[config.mk]
export PLATFORM = ihp-sg13g2
export DESIGN_NAME = demux2_stream_flat
export DESIGN_NICKNAME = d
export VERILOG_FILES = /design/src/rtl/demux2_stream_if.sv /design/src/rtl/demux2_stream.sv /design/src/flat_wrapper.sv
export SDC_FILE = /design/constraint.sdc
export NUM_CORES = 1
export LEC_CHECK = 0
export BUFFER_PORTS_ARGS = -buffer_cell sg13g2_buf_4
export CORE_MARGIN = 30
export CORE_UTILIZATION = 49
export DETAILED_ROUTE_END_ITERATION = 8
export PLACE_DENSITY_LB_ADDON = 0.2
export SYNTH_ARGS = -nofsm -noshare
export SYNTH_HDL_FRONTEND = slang
export SYNTH_SLANG_ARGS = --single-unit
export TNS_END_PERCENT = 100
[constraint.sdc]
create_clock -name clk -period 2.4 [get_ports clk]
set_input_delay 0.12 -clock clk [delete_from_list [all_inputs] [get_ports clk]]
set_output_delay 0.12 -clock clk [all_outputs]
set_load 0.1 [all_outputs]
[src/rtl/demux2_stream_if.sv]
// Stream handshake bundle for demux2_stream: one producer port and two consumer ports.
interface demux2_stream_if #(
    parameter int N = 32
);
    logic         S;
    logic         in_valid;
    logic         in_ready;
    logic [N-1:0] D;
    logic         out0_valid;
    logic         out0_ready;
    logic [N-1:0] Y0;
    logic         out1_valid;
    logic         out1_ready;
    logic [N-1:0] Y1;

    // Environment side: producer plus both consumers
    modport master (
        output S, in_valid, D, out0_ready, out1_ready,
        input  in_ready, out0_valid, Y0, out1_valid, Y1
    );

    modport slave (
        input  S, in_valid, D, out0_ready, out1_ready,
        output in_ready, out0_valid, Y0, out1_valid, Y1
    );
endinterface

[src/rtl/demux2_stream.sv]
// Registered 1-to-2 stream demultiplexer: each accepted word goes to the slot chosen by S.
// Each output slot is an EMPTY/FULL state machine with its own holding register and drain counter.
//
// state | meaning
// EMPTY | slot holds no deliverable word, outk_valid=0, Yk keeps last delivered word
// FULL  | slot holds a word awaiting consumer k, outk_valid=1
module demux2_stream #(
    parameter int n    = 32,
    parameter int CNTW = 16
) (
    input  logic            clk,
    input  logic            reset_n,
    input  logic            clear,
    demux2_stream_if.slave  bus,
    output logic [CNTW-1:0] count0,
    output logic [CNTW-1:0] count1
);
    typedef enum logic {EMPTY = 1'b0, FULL = 1'b1} slot_t;

    slot_t            r_st0, r_st1;
    slot_t            w_nx0, w_nx1;
    logic [n-1:0]     r_y0, r_y1;
    logic [CNTW-1:0]  r_cnt0, r_cnt1;
    logic             w_in_ready;
    logic             w_load0, w_load1;
    logic             w_drain0, w_drain1;
    logic             w_valid0, w_valid1;

    assign w_valid0 = (r_st0 == FULL);
    assign w_valid1 = (r_st1 == FULL);

    assign w_drain0 = w_valid0 & bus.out0_ready;
    assign w_drain1 = w_valid1 & bus.out1_ready;

    // Readiness looks only at the selected slot so a stall on the other port never blocks
    assign w_in_ready = bus.S ? (~w_valid1 | bus.out1_ready)
                              : (~w_valid0 | bus.out0_ready);

    assign w_load0 = bus.in_valid & w_in_ready & ~bus.S;
    assign w_load1 = bus.in_valid & w_in_ready &  bus.S;

    always_ff @(posedge clk or negedge reset_n) begin
        if (!reset_n) begin
            r_st0 <= EMPTY;
            r_st1 <= EMPTY;
        end else begin
            r_st0 <= w_nx0;
            r_st1 <= w_nx1;
        end
    end

    always_comb begin
        w_nx0 = r_st0;
        w_nx1 = r_st1;
        if (w_load0)
            w_nx0 = FULL;
        else if (w_drain0)
            w_nx0 = EMPTY;
        if (w_load1)
            w_nx1 = FULL;
        else if (w_drain1)
            w_nx1 = EMPTY;
    end

    always_ff @(posedge clk or negedge reset_n) begin
        if (!reset_n) begin
            r_y0 <= '0;
            r_y1 <= '0;
        end else begin
            if (w_load0)
                r_y0 <= bus.D;
            if (w_load1)
                r_y1 <= bus.D;
        end
    end

    // Counters saturate at all-ones; clear wins over a coincident drain
    always_ff @(posedge clk or negedge reset_n) begin
        if (!reset_n) begin
            r_cnt0 <= '0;
            r_cnt1 <= '0;
        end else if (clear) begin
            r_cnt0 <= '0;
            r_cnt1 <= '0;
        end else begin
            if (w_drain0 && (r_cnt0 != '1))
                r_cnt0 <= r_cnt0 + CNTW'(1);
            if (w_drain1 && (r_cnt1 != '1))
                r_cnt1 <= r_cnt1 + CNTW'(1);
        end
    end

    assign bus.in_ready   = w_in_ready;
    assign bus.out0_valid = w_valid0;
    assign bus.out1_valid = w_valid1;
    assign bus.Y0         = r_y0;
    assign bus.Y1         = r_y1;
    assign count0         = r_cnt0;
    assign count1         = r_cnt1;
endmodule

[src/flat_wrapper.sv]
// flat-port wrapper written by rule: the top's interface ports become plain ports
module demux2_stream_flat 
#(
    parameter int n    = 32,
    parameter int CNTW = 16
)
  (clk, reset_n, clear, count0, count1, bus_S, bus_in_valid, bus_D, bus_out0_ready, bus_out1_ready, bus_in_ready, bus_out0_valid, bus_Y0, bus_out1_valid, bus_Y1);
  demux2_stream_if #(.N((32))) bus_i ();
  input  logic clk;
  input  logic reset_n;
  input  logic clear;
  output logic [CNTW-1:0] count0;
  output logic [CNTW-1:0] count1;
  input wire logic [$bits(bus_i.S)-1:0] bus_S;
  input wire logic [$bits(bus_i.in_valid)-1:0] bus_in_valid;
  input wire logic [$bits(bus_i.D)-1:0] bus_D;
  input wire logic [$bits(bus_i.out0_ready)-1:0] bus_out0_ready;
  input wire logic [$bits(bus_i.out1_ready)-1:0] bus_out1_ready;
  output wire logic [$bits(bus_i.in_ready)-1:0] bus_in_ready;
  output wire logic [$bits(bus_i.out0_valid)-1:0] bus_out0_valid;
  output wire logic [$bits(bus_i.Y0)-1:0] bus_Y0;
  output wire logic [$bits(bus_i.out1_valid)-1:0] bus_out1_valid;
  output wire logic [$bits(bus_i.Y1)-1:0] bus_Y1;
  assign bus_i.S = bus_S;
  assign bus_i.in_valid = bus_in_valid;
  assign bus_i.D = bus_D;
  assign bus_i.out0_ready = bus_out0_ready;
  assign bus_i.out1_ready = bus_out1_ready;
  assign bus_in_ready = bus_i.in_ready;
  assign bus_out0_valid = bus_i.out0_valid;
  assign bus_Y0 = bus_i.Y0;
  assign bus_out1_valid = bus_i.out1_valid;
  assign bus_Y1 = bus_i.Y1;
  demux2_stream #(.n(n), .CNTW(CNTW)) u_core (.clk(clk), .reset_n(reset_n), .clear(clear), .bus(bus_i), .count0(count0), .count1(count1));
endmodule
==> results_dict.tcl, run 1 <==
set metrics [dict create \
    cts_repair_resize_count 0 \
    violations "max-fanout violations" \
    clock_latency_ns 0.33 \
    run_status "complete, but fails checks" \
    timing.max_slew.rel_slack_pct 81.96 \
    drc_errors_left 0 \
    synthFlopType "sg13g2_dfrbpq_1" \
    detailroute.via_count 3234 \
    layout_setup_ws_ns 0.9520 \
    final_nets 589 \
    numCtsBuffers 17 \
    cell_row_count 33 \
    grtUsagemetal4_pct 0 \
    peakVddDrop_mv 7.859 \
    cpPeakStageDelay_ns 0.42 \
    grt_antenna_before_repair 0 \
    power.static_leakage_nw 390.8 \
    cts_tree "done" \
    finalMaxSlewViolations 0 \
    die_width_um 185.5 \
    synthDominantAreaCellType "sg13g2_dfrbpq_1" \
    final.period_utilization_pct 60.33 \
    well_tap_count 0 \
    combPwrFrac_pct 26.4 \
    numClockSinks 98 \
    finish_stage_setup_viols 0 \
    internal_power_mw 3.333 \
    post_synth_num_cell_types 26 \
    preCtsSetupSlack_ns 0.9723 \
    wl_per_cell_um 30.72 \
    synth.top_cells.by_area "sg13g2_dfrbpq_1 (62%), sg13g2_mux2_1 (18%), sg13g2_nor2_1 (2.6%)" \
    die_y_um 185.5 \
    worst_ep_arrival_time_ns 1.66 \
    setup_repair_after_global_routing_missed_its_margin "false" \
    power.switching_mw 1.348 \
    fillerInstances 702 \
    global_route.peak_usage_layer "Metal2" \
    grt_pass1_wl_um 26070 \
    metal3_usage_pct 10.79 \
    synth_area_per_cell_um2 22.30 \
    path_class "reg -> reg" \
    drt_first_iter_violations 102 \
    layout-area-overhead-vs-synth_pct 40.31 \
    antenna_cells 0 \
    max_freq_mhz 690.6 \
    fp.coreArea_um2 15570 \
    detailed_place_hpwl_um 13600 \
    syn-cell-area_um2 7715 \
    number_of_buffers_added_on_ports 137 \
    grt_util_metal2_pct 17.07 \
    vias_in_the_first_global_route 3579 \
    synth_warnings 1 \
    fin_crit_ns 1.448 \
    cts.clk_slew.worst_paths_ns 0.04 \
    detail_route.vias_per_cell 5.754 \
    grt_max_degree 17 \
    final_antenna_net_count 0 \
    drv_fanout 1 \
    globalplace.congestion 0.5644 \
    setup.worst_path.end_class "register" \
    startpoint_type "register" \
    tightestPinTransition_ns 0.4524 \
    critical_path.slowest_cell "sg13g2_nand4_1" \
    post-cts-setup-buffers 0 \
    max_cap_viol_count 0 \
    die-area_um2 34400 \
    skew_ns 0.002864 \
    clockBufferDepth 2 \
    cts_root_buffer "sg13g2_buf_4" \
    post_route_cells_drive_above_1_share_pct 28.29 \
    crit_path_max_fanout 8 \
    share_of_total_power_in_the_clock_network_pct 19.8 \
    h-tree-depth 4 \
    synth_nets 385 \
    multi_input_area_um2 2718 \
    timing.setup.tns_ns 0 \
    p_per_area_nw_per_um2 432.5 \
    grtUsageTotal_pct 6.795 \
    detailedRoute.firstPassIterationCount 4 \
    timing.critical_path.required_ns 2.61 \
    synth_cells 346 \
    switching_share_of_power_pct 28.80 \
    grt_total_ovfl 0 \
    crit_chain "nand4_1 > nor4_2 > nor4_1 > mux2_1" \
    flip_flop_and_latch_count_after_synthesis 98 \
    final_area_um2 10820 \
    hold_class "in -> reg" \
    report.final.hold_viol_count 0 \
    part_of_the_yosys_area_used_for_sequential_elements_pct 62.23 \
    p_seq_share_pct 53.8 \
    post-synth-top-area-fraction_pct 62.23 \
    drt_wl_total_um 17260 \
    post_cts_hold_buffer_count 34 \
    top_level_ports 138 \
    placedInstanceArea_um2 9801 \
    seq_area_um2 4801 \
    initial_core_util_pct 49.56 \
]
## flip-flops by register name, summed over array words and instances (netlist names)
register	flops
u_core.bus.out1_valid	1
u_core.count1	16
u_core.bus.Y0	32
u_core.bus.out0_valid	1
u_core.count0	16
u_core.bus.Y1	32
## area by class of cell
type / instances / area share [%]
Sequential cell: 98 / 44.35
Timing Repair Buffer: 200 / 25.46
Multi-Input combinational cell: 218 / 25.11
Clock buffer: 17 / 3.621
Inverter: 15 / 0.7543
Clock inverter: 14 / 0.7040
## cell usage in the layout, fill, tap and decap left out, drive strengths merged, types with 2 or more instances in the layout
| master | Yosys | layout |
|---|---|---|
| nand2b | 3 | 3 |
| a21oi | 15 | 15 |
| nand2 | 12 | 12 |
| nand4 | 15 | 15 |
| nor2b | 10 | 10 |
| o21ai | 14 | 14 |
| and3 | 2 | 2 |
| buf | 15 | 183 |
| nor3 | 14 | 14 |
| nand3b | 3 | 3 |
| and4 | 4 | 4 |
| mux2 | 76 | 76 |
| dlygate4sd3 | 0 | 34 |
| nand3 | 5 | 5 |
| and2 | 6 | 6 |
| or3 | 3 | 3 |
| inv | 15 | 29 |
| nor2 | 28 | 28 |
| nor4 | 5 | 5 |
| dfrbpq | 98 | 98 |
## critical path, delay by kind of cell (launching register included)
kind / cells / cell delay (ns)
simple gates: 3 / 0.92
flops: 1 / 0.25
mux: 1 / 0.15
## cells by family (layout without fill, tap and decap cells)
logic type / count (synthesis) / in the layout / synth area share, %
DFF: 98 / 98 / 62.23
AOI/OAI and AO/OA: 31 / 31 / 3.763
buffers and inverters: 30 / 246 / 2.540
and+or+nand+nor: 111 / 111 / 13.59
muxes: 76 / 76 / 17.87
## power groups by stage
stage	combinational (mW)	clock, mW	sequential, mW
finish	1.23	0.928	2.52
global route	1.28	1.01	2.54
CTS	1.24	0.947	2.52
detailed placement	1.21	0	2.54
global placement	1.20	0	2.54
floorplan	0.152	0	3.21
## Yosys cell counts (2+ instances only)
cell and count:
sg13g2_dfrbpq_1 98, sg13g2_mux2_1 76, sg13g2_nor2_1 28, sg13g2_a21oi_1 15, sg13g2_inv_1 15, sg13g2_nand4_1 15
sg13g2_o21ai_1 14, sg13g2_nor3_1 13, sg13g2_buf_1 12, sg13g2_nand2_1 12, sg13g2_nor2b_1 10, sg13g2_and2_1 6
sg13g2_nand3_1 5, sg13g2_and4_1 4, sg13g2_nor4_1 4, sg13g2_buf_2 3, sg13g2_nand2b_1 3, sg13g2_nand3b_1 3
sg13g2_and3_1 2, sg13g2_or3_2 2
## stage by stage
step	cells	utilization [%]	hold WS (ns)	total power [mW]
after detailed placement	497	62.96	0.2860	3.748
after CTS	562	69.53	0.04265	4.710
final	562	69.53	0.04522	4.682
after floorplan	346	-	0.2170	3.360
after global routing	562	69.53	0.04185	4.818
after global placement	497	62.96	0.2771	3.740
## final timing paths
path                                  start                    end  slack (ns)  cells past startpoint
max in group asynchronous           reset_n      u_core.bus.Y1[14]        1.27                      5
min reg2reg                u_core.bus.Y0[0]       u_core.bus.Y0[0]        0.32                      1
min in group asynchronous           reset_n      u_core.bus.Y0[26]        0.36                      2
min                          bus_out1_ready  u_core.bus.out1_valid        0.05                      3
max reg2reg                u_core.count0[8]       u_core.count0[3]        0.95                      4
max                        u_core.count0[8]       u_core.count0[3]        0.95                      4
## layer usage
metal	wire length [um]	vias up
Metal5	0	-
Metal4	256	0
Metal3	7457	28
Metal2	9551	1479
Metal1	-	1727
Power figures use the tool's default switching activity.
==> run 2: changes to the inputs <==
- CORE_UTILIZATION: 49 -> 47
- clock period: 2.4 -> 1.2 ns (I/O delays scaled with it)
==> run 2 against run 1 <==
  * The run still ends with max-fanout violations unresolved
  * Sequential share of layout area shrank 0.46 points
  * Highest routed layer unchanged
  * Combinational power grew 100%
  * Worst setup slack lost 0.93 ns
  * Register-to-register slack lost 0.93 ns
  * Sequential cell count is the same
  * Hold slack lost 0.0030 ns
  * Clock power grew 100%
  * Clock skew grew 0.00065 ns
  * Via count grew 1.8%
  * Clock-buffer cell count is the same
  * Largest cell class unchanged
==> results_dict.tcl, run 2 (synthesis results as in run 1) <==
set metrics [dict create \
    timing.max_slew.rel_slack_pct 86.76 \
    finalMaxSlewViolations 0 \
    top_level_ports 138 \
    h-tree-depth 4 \
    globalplace.congestion 0.5609 \
    final.period_utilization_pct 97.89 \
    timing.critical_path.required_ns 1.42 \
    detailroute.via_count 3293 \
    die_width_um 188.1 \
    grt_max_degree 17 \
    well_tap_count 0 \
    launching_element_of_the_worst_setup_path "u_core.count1[8]" \
    fillerInstances 671 \
    multi_input_area_um2 2729 \
    drt_wl_total_um 17950 \
    report.final.hold_viol_count 0 \
    peakVddDrop_mv 8.501 \
    mostFrequentLayoutCell "sg13g2_buf_4" \
    hold_class "in -> reg" \
    final.hold.worst_slack_ns 0.04224 \
    fp.coreArea_um2 15930 \
    hold_path_depth 4 \
    crit_path_max_fanout 6 \
    cts.clk_slew.worst_paths_ns 0.04 \
    number_of_buffers_added_on_ports 137 \
    finish_stage_setup_viols 0 \
    tightestPinTransition_ns 0.3321 \
    startpoint_type "register" \
    die-area_um2 35390 \
    timing.setup.tns_ns 0 \
    detailed_place_hpwl_um 14320 \
    worst_case_reg_to_reg_path_depth 4 \
    numClockSinks 98 \
    cts_root_buffer "sg13g2_buf_4" \
    grt_total_ovfl 0 \
    clockBufferDepth 2 \
    max_freq_mhz 851.3 \
    seq_area_um2 4863 \
    wl_per_cell_um 31.06 \
    setup_repair_after_global_routing_missed_its_margin "true" \
    drv_fanout 1 \
    initial_core_util_pct 48.44 \
    final_antenna_net_count 0 \
    antenna_cells 0 \
    die_y_um 188.1 \
    placed_cells_incl_taps 510 \
    layout-area-overhead-vs-synth_pct 43.60 \
    fin_crit_ns 1.175 \
    vias_in_the_first_global_route 3671 \
    cts_tree "done" \
    grt_antenna_before_repair 0 \
    whs_endpoint "u_core.count0[1]" \
    p_per_area_nw_per_um2 848.2 \
    final_nets 605 \
    run_status "complete, but fails checks" \
    max_cap_viol_count 0 \
    worst_ep_arrival_time_ns 1.39 \
    power.static_leakage_nw 410.1 \
    power.total_mw 9.397 \
    clock_latency_ns 0.33 \
    detail_route.vias_per_cell 5.697 \
    cell_row_count 33 \
    r2r_setup_slack_ns 0.03 \
    violations "max-fanout violations" \
    setup.worst_path.end_class "register" \
    finalNonFillerCells 578 \
    drc_errors_left 0 \
    r2r-end "u_core.count1[7]" \
    min_delay_startpoint "bus_out0_ready" \
    drt_first_iter_violations 119 \
    skew_ns 0.003513 \
    reg2reg_from "u_core.count1[8]" \
    grt_pass1_wl_um 27270 \
    grtUsageTotal_pct 6.811 \
    numCtsBuffers 17 \
    mostFrequentLayoutCells "sg13g2_buf_4 (141), sg13g2_mux2_1 (76), sg13g2_dfrbpq_1 (64)" \
    detailedRoute.firstPassIterationCount 4 \
    path_class "reg -> reg" \
    post_route_cells_drive_above_1_share_pct 34.60 \
]
## run 2: changes by cell type in the layout (fill, tap and decap cells not counted), sizes merged
cell | previous run | this run
buf | 183 | 198
dlygate4sd3 | 34 | 35
## run 2: critical path, stage by stage, from the launching register on
cell             delay, ns
sg13g2_dfrbpq_2       0.22
sg13g2_nand4_1        0.18
sg13g2_nor3_1         0.33
sg13g2_nor2_1         0.17
sg13g2_mux2_1         0.16
## run 2: how the worst max path moves through the flow
stage	endpoint
after global routing	u_core.count1[6]
after floorplan	u_core.count0[11]
after CTS	u_core.count0[3]
after global placement	u_core.count0[1]
after detailed placement	u_core.count0[1]
final	u_core.count1[7]
## run 2: timing repair
action                                  4_1_cts  5_1_grt
hold buffers                                 35        0
endpoints found under the hold margin        67        0
setup buffers                                 0        2
gates resized for setup                       0        1
endpoints found under the setup margin        0       14
## run 2: power breakdown
| group | switching, mW | internal, mW |
|---|---|---|
| combinational | 1.73 | 0.763 |
| sequential | 0.159 | 4.88 |
| clock | 0.821 | 1.04 |
| total | 2.71 | 6.69 |
## run 2: final cells by class
class                      count  share of cell area (%)
clock inverter                14                  0.6878
timing repair buffer         216                   26.51
sequential                    98                   43.89
inverter                      15                  0.7370
clock buffer                  17                   3.538
multi-input combinational    218                   24.63
## run 2: layer usage
layer | vias up | global-route usage (%) | wire, um
Metal1 | 1758 | - | -
Metal5 | - | 0 | 0
Metal3 | 32 | 10.82 | 7827
Metal4 | 0 | 0 | 102
Metal2 | 1503 | 17.10 | 10020
## run 2: per-stage QoR
| step | setup slack, ns | utilization (%) | cell area [um^2] |
|---|---|---|---|
| floorplan | -0.05345 | - | 7778 |
| global placement | 0.07210 | 62.82 | 10000 |
| detailed placement | 0.03391 | 62.82 | 10000 |
| CTS | 0.01527 | 69.34 | 11040 |
| global route | -0.02820 | 69.56 | 11080 |
| finish | 0.02528 | 69.56 | 11080 |
==> run 3: changes to the inputs <==
- PLACE_DENSITY: not set -> 0.78
- PLACE_DENSITY_LB_ADDON: 0.2 -> not set
==> run 3 against run 2 <==
  * The flow still finishes with violations (max-fanout violations)
  * Core utilization grew 0.19 points
  * Final area up 0.28%
  * Final cell count did not move
  * Hold slack better by 0.0033 ns
  * Critical path depth grew 1
  * Maximum frequency grew 4.7%
  * Sequential cell count did not move
  * Via count decreased by 0.33%
  * Combinational power barely moved
  * Register-to-register slack improved by 0.05 ns
  * Sequential power about the same
  * Critical endpoint is now u_core.count0[11]
==> results_dict.tcl, run 3 (synthesis results as in run 1) <==
set metrics [dict create \
    finalMaxSlewViolations 0 \
    cell_row_count 33 \
    final_nets 605 \
    grtUsagemetal4_pct 0 \
    path_class "reg -> reg" \
    numCtsBuffers 17 \
    grt_antenna_before_repair 0 \
    setup.worst_path.end_class "register" \
    top_level_ports 138 \
    finalNonFillerCells 578 \
    drt_wl_total_um 18320 \
    timing.setup.tns_ns 0 \
    die_y_um 188.1 \
    max_cap_viol_count 0 \
    drc_errors_left 0 \
    cts_root_buffer "sg13g2_buf_4" \
    power.static_leakage_nw 408.7 \
    tightestPinTransition_ns 0.2897 \
    antenna_cells 0 \
    detailed_place_hpwl_um 14370 \
    power.total_mw 9.397 \
    final_antenna_net_count 0 \
    post_route_cells_drive_above_1_share_pct 35.29 \
    run_status "complete, but fails checks" \
    final.hold.worst_slack_ns 0.04557 \
    finish_stage_setup_viols 0 \
    hold_class "in -> reg" \
    detailroute.via_count 3282 \
    grt_util_metal2_pct 17.03 \
    final.period_utilization_pct 93.47 \
    startpoint_type "register" \
    timing.critical_path.required_ns 1.41 \
    numClockSinks 98 \
    well_tap_count 0 \
    layout-area-overhead-vs-synth_pct 44.00 \
    initial_core_util_pct 48.44 \
    p_per_area_nw_per_um2 845.9 \
    max_freq_mhz 891.5 \
    wl_per_cell_um 31.69 \
    placedInstanceArea_um2 10040 \
    cts_tree "done" \
    metal3_length_um 8131 \
    dr_wl_metal4_um 178 \
    grt_max_degree 17 \
    grt_total_ovfl 0 \
    mostFrequentLayoutCell "sg13g2_buf_4" \
    number_of_buffers_added_on_ports 137 \
    detailedRoute.firstPassIterationCount 5 \
    fp.coreArea_um2 15930 \
    globalplace.congestion 0.5684 \
    grtUsageTotal_pct 6.865 \
    skew_ns 0.004059 \
    layout_setup_ws_ns 0.07833 \
    peakVddDrop_mv 7.220 \
    metal3_usage_pct 11.07 \
    vias_in_the_first_global_route 3573 \
    placed_cells_incl_taps 511 \
    preCtsSetupSlack_ns 0.02249 \
    detail_route.vias_per_cell 5.678 \
    final_area_um2 11110 \
    setup_repair_after_global_routing_missed_its_margin "true" \
    timing.max_slew.rel_slack_pct 88.45 \
    grt_pass1_wl_um 27100 \
    clockBufferDepth 2 \
    drt_first_iter_violations 129 \
    crit_path_max_fanout 8 \
    drv_fanout 1 \
    mostFrequentLayoutCells "sg13g2_buf_4 (140), sg13g2_mux2_1 (76), sg13g2_dfrbpq_1 (64)" \
    finish.utilization_pct 69.75 \
    die_width_um 188.1 \
    report.final.hold_viol_count 0 \
    clock_latency_ns 0.33 \
    detail_route.wirelength.metal2_um 10010 \
    h-tree-depth 4 \
    worst_ep_arrival_time_ns 1.34 \
    die-area_um2 35390 \
    violations "max-fanout violations" \
    fin_crit_ns 1.122 \
    cts.clk_slew.worst_paths_ns 0.04 \
    global_route.peak_usage_layer "Metal2" \
]
## run 3: area by class of cell
cell class	instances	area, um^2
sequential	98	4863
fill	677	4817
timing repair buffer	216	2968
multi-input combinational	218	2729
clock buffer	17	391.9
inverter	15	81.65
clock inverter	14	76.20
## run 3: report_power, final
part           switching, mW  internal, mW
clock                  0.805          1.04
combinational           1.73         0.770
sequential             0.162          4.89
## run 3: timing repair
action / in CTS / in global routing
hold buffers: 35 / 0
setup buffers: 0 / 1
gates resized for setup: 0 / 3
hold endpoints to repair: 71 / 0
setup endpoints to repair: 0 / 10
## run 3: worst max-delay path, stage by stage, from the launching register on
cell and delay [ns]:
sg13g2_dfrbpq_2 0.21, sg13g2_nand4_1 0.11, sg13g2_buf_1 0.16, sg13g2_or4_1 0.26, sg13g2_and4_1 0.13, sg13g2_mux2_1 0.13
## run 3: routing by layer
layer / up-vias / share of wire (%)
Metal1: 1759 / -
Metal4: 0 / 0.97
Metal2: 1482 / 55
Metal5: - / 0
Metal3: 41 / 44
## run 3: path summary, 6_finish.rpt
kind,from,depth (start not counted),end,slack (ns)
worst max-delay path,u_core.count0[11],5,u_core.count0[11],0.08
worst min-delay path,bus_out0_ready,4,u_core.count0[1],0.05
worst max register to register,u_core.count0[11],5,u_core.count0[11],0.08
worst min register to register,u_core.count1[15],2,u_core.count1[15],0.31
max in group asynchronous,reset_n,4,u_core.bus.Y1[8],0.46
min in group asynchronous,reset_n,2,u_core.bus.Y0[27],0.32
